==> src/rtl/ps2_scancode_tracker_if.sv <==
`default_nettype none
// ============================================================================
// Module      : ps2_scancode_tracker_if
// Description : Byte-in / key-state-out bundle between the PS/2 byte receiver
//               side (master) and the scancode tracker (slave).
// Revision    : 1.0 - initial release
// ============================================================================
interface ps2_scancode_tracker_if;
    logic [7:0]   rx_data;
    logic         rx_valid;
    logic [511:0] key_down;
    logic [8:0]   last_change;
    logic         key_valid;

    // Byte source: drives received bytes, observes key state.
    modport master (
        output rx_data,
        output rx_valid,
        input  key_down,
        input  last_change,
        input  key_valid
    );

    // Tracker: consumes bytes, publishes key state.
    modport slave (
        input  rx_data,
        input  rx_valid,
        output key_down,
        output last_change,
        output key_valid
    );
endinterface
`default_nettype wire

==> src/rtl/ps2_scancode_tracker.sv <==
`default_nettype none
// ============================================================================
// Module      : ps2_scancode_tracker
// Description : Parses Set-2 make/break/E0/E1 byte sequences into a 512-entry
//               key-held vector indexed by {extended, scancode}, reporting each
//               completed make/break event with a one-cycle strobe.
// Revision    : 1.0 - initial release
// ============================================================================
module ps2_scancode_tracker #(
    parameter int unsigned TIMEOUT_CYCLES = 500_000
) (
    input  wire                    clk,
    input  wire                    rst,
    ps2_scancode_tracker_if.slave  bus
);

    localparam int unsigned CNT_W = $clog2(TIMEOUT_CYCLES + 1);
    // Counter value at which one more idle cycle means the sequence expires.
    localparam logic [CNT_W-1:0] TO_LAST = CNT_W'(TIMEOUT_CYCLES - 1);

    typedef enum logic [2:0] {
        ST_IDLE    = 3'd0,
        ST_EXT     = 3'd1,
        ST_BRK     = 3'd2,
        ST_EXT_BRK = 3'd3,
        ST_SKIP    = 3'd4
    } state_t;

    state_t           state_q;
    logic [2:0]       skip_cnt_q;
    logic [CNT_W-1:0] to_cnt_q;
    logic [511:0]     key_down_q;
    logic [8:0]       last_change_q;
    logic             key_valid_q;

    logic [7:0]       w_byte;
    logic             w_err;

    assign w_byte = bus.rx_data;
    // Keyboard buffer overrun codes wipe the held-key picture.
    assign w_err  = (w_byte == 8'h00) || (w_byte == 8'hFF);

    // Sequence parser, key-state vector, event strobe and inter-byte timeout.
    always_ff @(posedge clk) begin
        if (rst) begin
            state_q       <= ST_IDLE;
            skip_cnt_q    <= 3'd0;
            to_cnt_q      <= '0;
            key_down_q    <= '0;
            last_change_q <= 9'h000;
            key_valid_q   <= 1'b0;
        end else begin
            key_valid_q <= 1'b0;
            if (bus.rx_valid) begin
                // A byte always restarts the idle window, even on the expiry cycle.
                to_cnt_q <= '0;
                if (w_err) begin
                    key_down_q <= '0;
                    state_q    <= ST_IDLE;
                    skip_cnt_q <= 3'd0;
                end else begin
                    case (state_q)
                        ST_IDLE: begin
                            case (w_byte)
                                8'hE0: state_q <= ST_EXT;
                                8'hF0: state_q <= ST_BRK;
                                8'hE1: begin
                                    state_q    <= ST_SKIP;
                                    skip_cnt_q <= 3'd7;
                                end
                                // Keyboard status/ack responses carry no key.
                                8'hAA, 8'hFA, 8'hEE, 8'hFE, 8'hFC: begin
                                    state_q <= ST_IDLE;
                                end
                                default: begin
                                    key_down_q[{1'b0, w_byte}] <= 1'b1;
                                    last_change_q              <= {1'b0, w_byte};
                                    key_valid_q                <= 1'b1;
                                end
                            endcase
                        end
                        ST_EXT: begin
                            if (w_byte == 8'hF0) begin
                                state_q <= ST_EXT_BRK;
                            end else if (w_byte != 8'hE0) begin
                                key_down_q[{1'b1, w_byte}] <= 1'b1;
                                last_change_q              <= {1'b1, w_byte};
                                key_valid_q                <= 1'b1;
                                state_q                    <= ST_IDLE;
                            end
                        end
                        ST_BRK: begin
                            key_down_q[{1'b0, w_byte}] <= 1'b0;
                            last_change_q              <= {1'b0, w_byte};
                            key_valid_q                <= 1'b1;
                            state_q                    <= ST_IDLE;
                        end
                        ST_EXT_BRK: begin
                            key_down_q[{1'b1, w_byte}] <= 1'b0;
                            last_change_q              <= {1'b1, w_byte};
                            key_valid_q                <= 1'b1;
                            state_q                    <= ST_IDLE;
                        end
                        ST_SKIP: begin
                            // Pause key: swallow the remaining bytes silently.
                            if (skip_cnt_q == 3'd1) begin
                                state_q    <= ST_IDLE;
                                skip_cnt_q <= 3'd0;
                            end else begin
                                skip_cnt_q <= skip_cnt_q - 3'd1;
                            end
                        end
                        default: begin
                            state_q    <= ST_IDLE;
                            skip_cnt_q <= 3'd0;
                        end
                    endcase
                end
            end else if (state_q != ST_IDLE) begin
                if (to_cnt_q == TO_LAST) begin
                    // Stalled multi-byte sequence: abandon it, keep key state.
                    state_q    <= ST_IDLE;
                    skip_cnt_q <= 3'd0;
                    to_cnt_q   <= '0;
                end else begin
                    to_cnt_q <= to_cnt_q + 1'b1;
                end
            end
        end
    end

    assign bus.key_down    = key_down_q;
    assign bus.last_change = last_change_q;
    assign bus.key_valid   = key_valid_q;

endmodule
`default_nettype wire

==> src/flat_wrapper.sv <==
// flat-port wrapper written by rule: the top's interface ports become plain ports
module ps2_scancode_tracker_flat 
#(
    parameter int unsigned TIMEOUT_CYCLES = 500_000
)
  (clk, rst, bus_rx_data, bus_rx_valid, bus_key_down, bus_last_change, bus_key_valid);
  ps2_scancode_tracker_if bus_i ();
  input  wire clk;
  input  wire rst;
  input wire logic [$bits(bus_i.rx_data)-1:0] bus_rx_data;
  input wire logic [$bits(bus_i.rx_valid)-1:0] bus_rx_valid;
  output wire logic [$bits(bus_i.key_down)-1:0] bus_key_down;
  output wire logic [$bits(bus_i.last_change)-1:0] bus_last_change;
  output wire logic [$bits(bus_i.key_valid)-1:0] bus_key_valid;
  assign bus_i.rx_data = bus_rx_data;
  assign bus_i.rx_valid = bus_rx_valid;
  assign bus_key_down = bus_i.key_down;
  assign bus_last_change = bus_i.last_change;
  assign bus_key_valid = bus_i.key_valid;
  ps2_scancode_tracker #(.TIMEOUT_CYCLES(TIMEOUT_CYCLES)) u_core (.clk(clk), .rst(rst), .bus(bus_i));
endmodule
==> config.mk <==
export PLATFORM = ihp-sg13g2
export DESIGN_NAME = ps2_scancode_tracker_flat
export DESIGN_NICKNAME = d
export VERILOG_FILES = /design/src/rtl/ps2_scancode_tracker_if.sv /design/src/rtl/ps2_scancode_tracker.sv /design/src/flat_wrapper.sv
export SDC_FILE = /design/constraint.sdc
export NUM_CORES = 1
export LEC_CHECK = 0
export ABC_AREA = 1
export BUFFER_PORTS_ARGS = -buffer_cell sg13g2_buf_2
export CORE_ASPECT_RATIO = 0.8
export CORE_MARGIN = 20
export CORE_UTILIZATION = 30
export CTS_CLUSTER_SIZE = 6
export DETAILED_ROUTE_END_ITERATION = 12
export GPL_TIMING_DRIVEN = 0
export PLACE_DENSITY = 0.57
export SKIP_LAST_GASP = 1
export SLEW_MARGIN = 40
export SYNTH_ARGS = -nofsm -noshare
export SYNTH_HDL_FRONTEND = slang
export SYNTH_SLANG_ARGS = --single-unit
export TNS_END_PERCENT = 20
==> constraint.sdc <==
create_clock -name clk -period 2 [get_ports clk]
set_clock_uncertainty 0.2 [all_clocks]
set_input_delay 0.1 -clock clk [delete_from_list [all_inputs] [get_ports clk]]
set_output_delay 0.1 -clock clk [all_outputs]
set_load 0.01 [all_outputs]
Word level (Yosys, flattened, before mapping)
Cells that the tools add are included.
{"block": "word_totals", "register_bits": 547, "inputBits": 11, "out_inout_bits": 522}
{"block": "classes", "addsub": 2, "magnitude_cmp": 4, "n_eq_ne": 27, "n_mux": 32, "bitwise_logic": 8, "reduce_logical": 20}
{"operator": "512-bit two-way mux", "n": 4}
{"operator": "512-bit case mux with 4 select lines", "n": 1}
{"operator": "512-bit AND", "n": 2}
{"operator": "256-bit inverter with 512-bit output", "n": 1}
{"operator": "512-bit inverter", "n": 1}
{"operator": "512-bit by 256-bit OR with 512-bit output", "n": 1}
{"operator": "512-bit OR", "n": 1}
{"operator": "8-bit == test, second input constant", "n": 9}
{"operator": "9-bit case mux with 4 select lines", "n": 1}
{"operator": "3-bit two-way mux", "n": 11}
{"operator": "9-bit two-way mux", "n": 3}
{"operator": "19-bit by 1-bit adder with 19-bit output, second input constant", "n": 1}
{"operator": "19-bit == test, second input constant", "n": 1}
{"operator": "19-bit two-way mux", "n": 1}
{"operator": "3-bit case mux with 3 select lines", "n": 2}
{"operator": "1-bit demux with 8-bit select", "n": 2}
{"operator": "3-bit case mux with 4 select lines", "n": 1}
{"operator": "8-bit by 10-bit less-than comparator with 1-bit output, second input constant", "n": 1}
{"operator": "9-bit by 10-bit less-than comparator with 1-bit output, second input constant", "n": 1}
{"operator": "5-bit AND reduction", "n": 2}
{"operator": "9-bit by 1-bit greater-or-equal comparator with 1-bit output, second input constant", "n": 1}
{"operator": "3-bit by 2-bit != test with 1-bit output, second input constant", "n": 3}
{"operator": "8-bit by 1-bit greater-or-equal comparator with 1-bit output, second input constant", "n": 1}
{"operator": "8-bit logical NOT", "n": 1}
{"operator": "other kinds (28)", "n": 40}

Longest topological paths before layout
Gate-level depths: netlist of the first run.
{"block": "depth", "word_depth": 9, "depth_mapped": 18, "mapped_depth_nobuf": 13}

Worst setup path after synthesis of the first run
No wires, ideal clock.
{"block": "synth_timing", "path_type": "input -> register", "startpoint": "input bus_rx_data[6]", "endpoint": "register u_core.key_down_q[413], in the netlist u_core.bus.key_down[413]", "arrival_time_ns": 1.340, "required_time_ns": 1.674, "path_slack_ns": 0.334, "stages": 18, "cell_sequence": "buf_4 -> nor2_2 -> nand2_1 -> buf_4 -> inv_4 -> nand3_1 -> nand2_2 -> nor2_2 -> buf_8 -> inv_4 -> buf_8 -> nand4_1 -> buf_4 -> buf_16 -> buf_16 -> buf_8 -> nand2_2 -> a21oi_1"}
{"block": "synth_between", "elab_chain_len": 9, "elab_cells_between_ends": 30}
{"item": "from (decl)", "line_no": "flat_wrapper.sv:10", "source": "input wire logic [$bits(bus_i.rx_data)-1:0] bus_rx_data;"}
{"item": "9-bit by 10-bit less-than comparator with 1-bit output (not written as such) / 9-bit by 1-bit greater-or-equal comparator with 1-bit output (equally long branches)", "line_no": "ps2_scancode_tracker.sv:86, ps2_scancode_tracker.sv:99"}
{"item": "1-bit logical AND (not written as such)", "line_no": "ps2_scancode_tracker.sv:86, ps2_scancode_tracker.sv:99"}
{"item": "1-bit two-way mux (not written as such)", "line_no": "ps2_scancode_tracker.sv:86, ps2_scancode_tracker.sv:99"}
{"item": "1-bit demux with 8-bit select", "line_no": "ps2_scancode_tracker.sv:86, ps2_scancode_tracker.sv:99"}
{"item": "512-bit OR (no line)"}
{"item": "512-bit two-way mux", "line_no": "ps2_scancode_tracker.sv:85", "source": "end else if (w_byte != 8'hE0) begin"}
{"item": "512-bit two-way mux", "line_no": "ps2_scancode_tracker.sv:83", "source": "if (w_byte == 8'hF0) begin"}
{"item": "512-bit case mux with 4 select lines", "line_no": "ps2_scancode_tracker.sv:62", "source": "case (state_q)"}
{"item": "512-bit two-way mux", "line_no": "ps2_scancode_tracker.sv:57", "source": "if (w_err) begin"}
{"item": "to (signal assigned)", "line_no": "ps2_scancode_tracker.sv:58", "source": "key_down_q <= '0;"}
{"item": "to (signal, indexed assignment)", "line_no": "ps2_scancode_tracker.sv:86", "source": "key_down_q[{1'b1, w_byte}] <= 1'b1;"}
{"item": "to (signal, indexed assignment)", "line_no": "ps2_scancode_tracker.sv:93", "source": "key_down_q[{1'b0, w_byte}] <= 1'b0;"}
{"item": "to (decl)", "line_no": "ps2_scancode_tracker.sv:32", "source": "logic [511:0] key_down_q;"}
Several ways; a longest one is shown, not always the timed one. The select of a mux whose other input is x is not followed.
A chain may end at the register's enable or synchronous reset.

Worst setup path in the final report of the first run
{"block": "layout_timing", "startpoint": "input bus_rx_data[7]", "endpoint": "register u_core.key_down_q[471], in the netlist u_core.bus.key_down[471]"}
The elaborated chain is that of the path after synthesis.

==> results of run 1 <==
-- per-layer routing --
layer | wire length (um) | vias up
Metal5 | 387 | -
Metal3 | 116000 | 1264
Metal4 | 11300 | 40
Metal2 | 104000 | 17000
Metal1 | - | 17800
-- state kept, by name (all words and copies together) (netlist names) --
register,flops
u_core.skip_cnt_q,3
u_core.bus.last_change,9
u_core.state_q,3
u_core.to_cnt_q,19
u_core.bus.key_valid,1
u_core.bus.key_down,512
-- worst register-to-register path, stage delays in order, from the launching register on --
cell and delay, ps:
dfrbpq_1 180, buf_8 90, inv_2 130, buf_16 140
nor2_1 40, buf_2 130, buf_4 130, buf_8 120
buf_1 130, buf_1 180, o21ai_1 150, nand4_1 150
a21oi_1 80
-- what timing repair did --
| item | CTS | global route |
|---|---|---|
| hold endpoints to repair | 24 | 0 |
| setup buffers | 12 | 10 |
| endpoints found under the setup margin | 521 | 487 |
| pin swaps | 7 | 21 |
| hold buffers | 15 | 0 |
| resized for setup | 140 | 131 |
-- power breakdown --
group	internal [W]	total, W	switching, W
Clock	0.00819	0.0123	0.00414
Sequential	0.0149	0.0149	0.0000127
Combinational	0.000684	0.00216	0.00147
-- cells in the final DEF (no fill, tap or decap) --
cell type,netlist,layout
nor2_1,832,825
tiehi,1,547
dfrbpq_1,547,546
nand3_1,12,12
nand2_2,21,28
nor4_1,5,5
buf_1,195,451
inv_4,2,3
xnor2_1,1,1
o21ai_1,261,261
nand2b_2,1,1
buf_8,39,72
nand4_1,383,383
nand2b_1,11,11
nand2_1,676,669
nor2b_1,272,272
nor2_2,7,14
a21oi_1,774,773
nor3_1,24,23
dfrbpq_2,0,1
nor4_2,1,1
nor3_2,0,1
inv_2,3,5
a21oi_2,2,3
buf_16,3,119
dlygate4sd3_1,0,15
buf_4,84,122
and3_1,1,1
and2_1,2,2
inv_1,70,69
buf_2,109,707
-- logic make-up (layout without fill, tap and decap cells) --
group                  count (synthesis)  count (layout)  synth area share
AO/OA/AOI/OAI                       1037            1037             0.158
flip-flops                           547             547             0.448
other                                  1             547          0.000121
buffers and inverters                505            1563            0.0854
XOR/XNOR                               1               1          0.000243
AND/OR/NAND/NOR                     2248            2248             0.308
-- path summary, 6_finish.rpt --
kind                            slack (ps)                       end                     start
worst max-delay path                    20  u_core.bus.key_down[471]            bus_rx_data[7]
worst min-delay path                    70  u_core.bus.key_down[511]  u_core.bus.key_down[511]
worst max register to register          30  u_core.bus.key_down[180]         u_core.state_q[1]
worst min register to register          70  u_core.bus.key_down[511]  u_core.bus.key_down[511]
-- final cells by class --
type,count,area [sq um],area share
plain buffers,429,4910,0.0630
clock buffers,113,5130,0.0658
clock inverters,2,16.3,0.000210
inverters,75,428,0.00549
multi-input cells,3286,27900,0.358
flip-flops and latches,547,26800,0.344
tie cells,547,3970,0.0509
repair buffers,944,8760,0.112
-- stage by stage --
stage / utilization / cells / setup TNS (ps)
final: 0.398 / 5943 / 0
after global routing: 0.398 / 5943 / -3820
after CTS: 0.394 / 5933 / -1390
after detailed placement: 0.364 / 5792 / -651930
after global placement: 0.349 / 5408 / -206540
after floorplan: - / 4885 / 0
==> impl_metrics.yaml, run 1 <==
clock_tree:
  cts_htree_levels: 4
  tritoncts: "built"
  cts_buffers: 109
  clock_path_buffers: 3
  cts_root_buf: "buf_16"
  clk_pin_slew_worst_paths_ps: 20
  insertion_delay_ps: 370
  cts.sinks: 547
logic_synthesis:
  synth_top_area_frac: 0.448
  yosysSeqAreaShare: 0.448
  yosysTopAreaCell: "dfrbpq_1"
  synth-seq-cells: 547
  postSynthAreaPerCell_sq_um: 13.8
  yosys-top-cells-area: "dfrbpq_1 45%, a21oi_1 12%, nor2_1 10%"
  synthTopCellsByCount: "832 x nor2_1, 774 x a21oi_1, 676 x nand2_1, 547 x dfrbpq_1, 383 x nand4_1"
  synth-main-ff-cell: "dfrbpq_1"
  synth.most_common_cell: "nor2_1"
  ys_warn_count: 1
  synthDistinctLibCells: 28
  synthCells: 4339
  synth.cell_area_sq_mm: 0.0598
power:
  vdd_drop_max_uv: 24000
  p_per_area_mw_per_mm2: 377
  total_power_w: 0.0294
  power_leakage_nw: 7730
final_layout:
  drive_gt1_frac: 0.181
  fin_nets: 5950
  fill_cells: 12600
  antenna_cells: 0
  area_growth_syn_to_layout_pct: 30.4
  stdcell_area_sq_mm: 0.0779
global_routing:
  antenna_found_initial: 7
  metal2_usage: 0.261
  grt-busiest-layer: "Metal2"
  gr-usage-metal3: 0.223
  grt_pass1_vias: 34900
  gr-total-overflow: 0
  grt_max_degree: 17
  grt_pass1_wl_mm: 315
  grt_use_metal4: 0.00752
  grt_usage: 0.122
sta:
  drv_fanout: 1
  fin_ws_ps: 20.2
  slew_headroom: 0.802
  setup_violations: 0
  worstMarginPinSlew_ps: 495
  whs_ps: 69.6
  fmax_ghz: 0.505
  hold_violations: 0
  slew_violations: 0
  fin_crit_ps: 1980
  finalCritPeriodShare: 0.990
  rsz0062_at_grt: "yes"
critical_path:
  critPathCaptureType: "register"
  crit_cells: 20
  crit_path_frequent_cell: "buf_4"
  cp_max_fo: 8
  crit_path_cell_trace: "buf_4, nor2_2, nand2_2, buf_4, inv_4, nand3_1, buf_4, nand2_2, buf_1, nor2_2, inv_1, buf_4, buf_8, buf_8, buf_4, buf_2, buf_1, nor2_1, nand4_1, a21oi_1"
  worstSetupPathType: "in2reg"
  crit_family: "buffers and inverters"
  crit_buf_inv: 12
  max_stage_delay_ps: 160
  r2r_cells: 12
  crit_path_start_kind: "input port"
  cp.arrival_ps: 2010
  slowest_stage: "buf_1"
  crit_required_ps: 2030
floorplan:
  die_h_um: 439
  initial_utilization: 0.305
  die-area_sq_mm: 0.237
  core-area_sq_mm: 0.196
  rows: 104
  die_w_um: 539
  io_pins: 533
  tap-cell-count: 0
route:
  ant_nets: 0
  avgViaCountPerCell: 6.06
  wire_per_inst_um: 39.0
  drt_first_pass_iters: 5
  drc_errors: 0
  drt_iter0_markers: 2603
  wirelength_mm: 232
  num_vias: 36000
placed_design:
  gp_congestion: 0.525
  post-place-ws_ps: -1790
  port_buffers: 523
  detailed_place.area_sq_mm: 0.0713
  hpwlAfterDp_mm: 187
min_path:
  hold_depth: 2
  hold_path_class: "reg2reg"
status:
  status: "complete, but fails checks"
  violations: "max-fanout violations"
flow_run:
  max_cap_violations: 0
(Power assumes the default switching activity.)
==> run 2, diff against run 1 <==
--- a/config.mk
+++ b/config.mk
@@ -6,14 +6,15 @@
 export NUM_CORES = 1
 export LEC_CHECK = 0
 export ABC_AREA = 1
-export BUFFER_PORTS_ARGS = -buffer_cell sg13g2_buf_2
+export CAP_MARGIN = 30
 export CORE_ASPECT_RATIO = 0.8
 export CORE_MARGIN = 20
-export CORE_UTILIZATION = 30
+export CORE_UTILIZATION = 41
 export CTS_CLUSTER_SIZE = 6
 export DETAILED_ROUTE_END_ITERATION = 12
+export DONT_BUFFER_PORTS = 1
 export GPL_TIMING_DRIVEN = 0
-export PLACE_DENSITY = 0.57
+export PLACE_DENSITY = 0.67
 export SKIP_LAST_GASP = 1
 export SLEW_MARGIN = 40
 export SYNTH_ARGS = -nofsm -noshare
==> run 2 against run 1 <==
- the run ends with max-fanout violations, negative setup slack unresolved
- sequential power hardly changed
- largest cell class unchanged
- flip-flop and latch count stayed put
- die area is 25% lower
- maximum frequency is 5.7% lower
- clock power hardly changed
- highest routed layer unchanged
- cell count is 8.6% lower
==> impl_metrics.yaml, run 2 (synthesis results as in run 1) <==
route:
  metal4WireLength_mm: 14.1
  drc_errors: 0
  drt_first_pass_iters: 5
  wirelength_mm: 211
  wire_per_inst_um: 38.8
  ant_nets: 0
  wl_metal2_mm: 93.5
  avgViaCountPerCell: 6.45
  metal3_length_mm: 103
  num_vias: 35100
  drt_iter0_markers: 2734
floorplan:
  tap-cell-count: 0
  io_pins: 533
  initial_utilization: 0.416
  die_h_um: 382
  core-area_sq_mm: 0.144
  die_w_um: 467
  rows: 89
  die-area_sq_mm: 0.178
placed_design:
  post-place-ws_ps: -1720
  place_inst: 5269
  port_buffers: 0
  hpwlAfterDp_mm: 168
  gp_congestion: 0.531
clock_tree:
  cts_root_buf: "buf_16"
  cts_buffers: 109
  cts.sinks: 547
  cts_htree_levels: 4
  clock_path_buffers: 3
  insertion_delay_ps: 350
  tritoncts: "built"
  clk_pin_slew_worst_paths_ps: 20
sta:
  rsz0062_at_grt: "yes"
  hold_violations: 0
  fin_ws_ps: -100
  slew_headroom: 0.739
  slew_violations: 0
  fin_crit_ps: 2100
  fmax_ghz: 0.476
  drv_fanout: 1
  finalCritPeriodShare: 1.05
  worstMarginPinSlew_ps: 654
  whs_ps: 63.3
  setup_violations: 50
final_layout:
  fill_cells: 8404
  layout_common_cells: "824 x nor2_1, 773 x a21oi_1, 675 x nand2_1, 547 x tiehi, 546 x dfrbpq_1"
  stdcell_count: 5432
  largest_reg_flops: 512
  utilization: 0.509
  ff_latch_area_sq_mm: 0.0268
  area_growth_syn_to_layout_pct: 22.2
  drive_gt1_frac: 0.0932
  fin_nets: 5435
  multi_input_area_sq_mm: 0.0279
  final_common_cell: "nor2_1"
global_routing:
  grt_pass1_vias: 32500
  antenna_found_initial: 7
  gr-total-overflow: 0
  grt_usage: 0.147
  grt_pass1_wl_mm: 287
  grt_max_degree: 17
power:
  p_per_area_mw_per_mm2: 399
  vdd_drop_max_uv: 10900
  power_leakage_nw: 4730
  total_power_w: 0.0291
critical_path:
  cp_max_fo: 8
  crit_required_ps: 2040
  cp.arrival_ps: 2140
  max_stage_delay_ps: 410
  r2r_cells: 13
  crit_cells: 13
  crit_family: "buffers and inverters"
  crit_path_start_kind: "input port"
  crit_buf_inv: 6
  worstSetupPathType: "in2reg"
  crit_path_cell_trace: "buf_8, inv_1, nand2_1, inv_1, nand2_1, buf_2, buf_2, buf_1, nor2b_1, a21oi_1, nor2_1, nand4_1, a21oi_1"
  critPathCaptureType: "register"
  slowest_stage: "buf_1"
min_path:
  hold_depth: 7
  hold_path_class: "in2reg"
status:
  status: "complete, but fails checks"
  violations: "max-fanout violations, negative setup slack"
flow_run:
  max_cap_violations: 0
==> run 2: final timing paths <==
kind	from	end	slack, ps
worst max register to register	u_core.state_q[0]	u_core.bus.key_down[332]	30
worst min-delay path	bus_rx_data[0]	u_core.bus.key_down[9]	60
worst min register to register	u_core.skip_cnt_q[2]	u_core.skip_cnt_q[2]	110
worst max-delay path	bus_rx_data[1]	u_core.bus.key_down[368]	-100
==> run 2: timing repair <==
| action | in CTS | in global routing |
|---|---|---|
| endpoints found under the hold margin | 20 | 14 |
| pin swaps | 5 | 8 |
| hold buffers | 12 | 10 |
| setup endpoints to repair | 522 | 362 |
| cloned | 0 | 0 |
| setup buffers | 8 | 15 |
| gates resized for setup | 114 | 76 |
==> run 2: stage by stage <==
step                setup TNS [ps]  area (sq um)
floorplan                        0         63700
global placement           -170020         63700
detailed placement         -590480         66500
CTS                          -4960         72400
global route                  -473         73100
finish                       -1460         73100
==> run 2: cell type report <==
cell class | count | share of cell area
clock buffer | 113 | 0.0701
multi-input combinational | 3286 | 0.382
buffer | 429 | 0.0661
inverter | 75 | 0.00588
clock inverter | 2 | 0.000223
tie | 547 | 0.0543
antenna | 4 | 0.000298
sequential | 547 | 0.367
timing repair buffer | 429 | 0.0541
==> run 2: per-layer routing <==
layer / part of all wire / vias to the layer above / GRT usage
Metal1: - / 16700 / -
Metal2: 0.44 / 16600 / 0.325
Metal3: 0.49 / 1707 / 0.260
Metal4: 0.067 / 51 / 0.0101
Metal5: 0.0029 / - / 0.000418
==> run 2: worst reg2reg max path: cells and delay by family, from the launching register on <==
family | cells | stage delay, ps
DFF | 1 | 200
AOI/OAI and AO/OA | 1 | 90
and+or+nand+nor | 4 | 330
buffers and inverters | 8 | 1050
==> run 2: power breakdown <==
part           switching [W]  total, W  internal [W]
Combinational        0.00141   0.00205      0.000646
Sequential         0.0000284    0.0149        0.0149
Clock                0.00400    0.0122       0.00819
Total                0.00544    0.0291        0.0237
==> run 3, diff against run 2 <==
--- a/config.mk
+++ b/config.mk
@@ -15,6 +15,7 @@
 export DONT_BUFFER_PORTS = 1
 export GPL_TIMING_DRIVEN = 0
 export PLACE_DENSITY = 0.67
+export REMOVE_ABC_BUFFERS = 1
 export SKIP_LAST_GASP = 1
 export SLEW_MARGIN = 40
 export SYNTH_ARGS = -nofsm -noshare
==> run 3 against run 2 <==
- largest power group unchanged
- critical endpoint is now u_core.bus.key_down[161]
- critical path depth grew 1
- sequential share of layout area increased by 0.78 points
- largest cell class unchanged
- the flow finishes with violations (negative hold slack, max-fanout violations, negative setup slack)
- register-to-register slack lost 30 ps
- first-iteration DRC count shrank 8.9%
- clock-buffer cell count unchanged
- maximum frequency up 4.8%
- power fell by 0.37%
- cell count fell by 4.7%
- critical path type is now reg2reg
- flip-flop and latch count is the same
==> impl_metrics.yaml, run 3 (synthesis results as in run 1) <==
power:
  p_switching_w: 0.00540
  power_leakage_nw: 4840
  p_int_w: 0.0236
  clock_power_share: 0.420
  total_power_w: 0.0290
  power_frac_seq: 0.513
  p_sw_frac: 0.186
  p_per_area_mw_per_mm2: 406
  combPwrFrac: 0.067
  vdd_drop_max_uv: 8280
sta:
  fmax_ghz: 0.499
  slew_violations: 0
  worstMarginPinSlew_ps: 823
  slew_headroom: 0.672
  drv_fanout: 3
  fin_ws_ps: -4.46
  finalCritPeriodShare: 1.00
  rsz0062_at_grt: "yes"
  setup_violations: 1
  fin_crit_ps: 2000
  whs_ps: -22.3
  hold_violations: 15
status:
  violations: "negative hold slack, max-fanout violations, negative setup slack"
  status: "complete, but fails checks"
min_path:
  hold_depth: 2
  min_from: "rst"
  hold_end: "u_core.bus.key_down[390]"
  hold_path_class: "in2reg"
floorplan:
  initial_utilization: 0.416
  tap-cell-count: 0
  die_h_um: 382
  die_w_um: 467
  io_pins: 533
  rows: 89
  core-area_sq_mm: 0.144
  die-area_sq_mm: 0.178
critical_path:
  cp_max_fo: 8
  cp.arrival_ps: 2040
  critPathCaptureType: "register"
  regToRegEndpoint: "u_core.bus.key_down[161]"
  reg2reg_slack_ps: -4
  crit_required_ps: 2030
  crit_path_start_kind: "register"
  r2r_cells: 14
  worstSetupPathType: "reg2reg"
  r2r_start: "u_core.state_q[1]"
clock_tree:
  cts_root_buf: "buf_16"
  cts.sinks: 547
  clk_pin_slew_worst_paths_ps: 20
  cts_htree_levels: 4
  tritoncts: "built"
  clock_path_buffers: 3
  cts_buffers: 109
  insertion_delay_ps: 350
placed_design:
  gp_congestion: 0.545
  port_buffers: 0
  place_inst: 5006
  hpwlAfterDp_mm: 150
route:
  avgViaCountPerCell: 6.61
  wire_per_inst_um: 39.0
  drt_iter0_markers: 2492
  num_vias: 34200
  drt_first_pass_iters: 5
  drc_errors: 0
  ant_nets: 0
  wirelength_mm: 202
global_routing:
  grt_usage: 0.142
  grt_max_degree: 391
  grt_pass1_vias: 32000
  antenna_found_initial: 0
  gr-total-overflow: 0
  grt_pass1_wl_mm: 282
final_layout:
  antenna_cells: 0
  area_growth_syn_to_layout_pct: 19.7
  largest_reg_flops: 512
  drive_gt1_frac: 0.0965
  stdcell_count: 5179
  layout_common_cells: "816 x nor2_1, 765 x a21oi_1, 665 x nand2_1, 547 x tiehi, 544 x dfrbpq_1"
  final_common_cell: "nor2_1"
  fin_nets: 5186
  utilization: 0.499
flow_run:
  max_cap_violations: 0
==> run 3: changes by cell type in the layout (fill, tap and decap cells not counted), sizes merged <==
cell,before,now
buf,949,687
dlygate4sd3,22,35
antennanp,4,0
==> run 3: worst max path at each step <==
stage,start,endpoint
6_report,u_core.state_q[1],u_core.bus.key_down[161]
5_1_grt,u_core.state_q[1],u_core.bus.key_down[37]
4_1_cts,u_core.state_q[1],u_core.bus.key_down[161]
3_5_place_dp,bus_rx_data[7],u_core.bus.key_down[428]
3_3_place_gp,u_core.state_q[1],u_core.bus.key_down[2]
2_1_floorplan,u_core.state_q[1],u_core.bus.key_down[100]
==> run 3: stage by stage <==
step	cell area (sq um)	setup TNS [ps]	setup slack, ps
floorplan	59100	-5797710	-12790
global placement	59100	-	-27690
detailed placement	63100	-1066930	-2670
CTS	70300	-3560	-58.9
global route	71600	-11040	-106
finish	71600	-4.46	-4.46
==> run 3: layout make-up <==
type	count	area, sq um
tie cells	547	3970
fillers	8374	72000
multi-input cells	3286	28100
repair buffers	609	7110
flip-flops and latches	547	26800
clock buffers	113	5130
clock inverters	2	16.3
inverters	75	470
==> run 3: metal layers <==
metal	track usage	wire [um]	part of all wire
Metal5	0	348	0.0017
Metal3	0.239	94500	0.47
Metal2	0.326	94000	0.47
Metal4	0.0117	13200	0.066
==> run 3: power groups by stage <==
stage / logic, W / registers (W) / clock network [W]
2_1_floorplan: 0.000765 / 0.0150 / 0
3_3_place_gp: 0.00134 / 0.0150 / 0
3_5_place_dp: 0.00146 / 0.0150 / 0
4_1_cts: 0.00169 / 0.0149 / 0.0122
5_1_grt: 0.00210 / 0.0149 / 0.0126
6_report: 0.00195 / 0.0149 / 0.0122
==> run 3: what timing repair did <==
item,4_1_cts,5_1_grt
pin swaps,8,14
endpoints found under the hold margin,262,9
hold buffers,34,1
gates resized for setup,396,189
endpoints found under the setup margin,547,506
setup buffers,16,18
==> run 3: critical path, stage by stage (launching register included) <==
cell	delay [ps]
dfrbpq_2	190
buf_8	90
inv_2	60
buf_8	100
buf_4	110
nor2_2	90
buf_8	100
buf_8	80
buf_4	130
buf_4	150
buf_4	140
buf_4	140
a21oi_1	90
o21ai_1	130
nor2_1	60
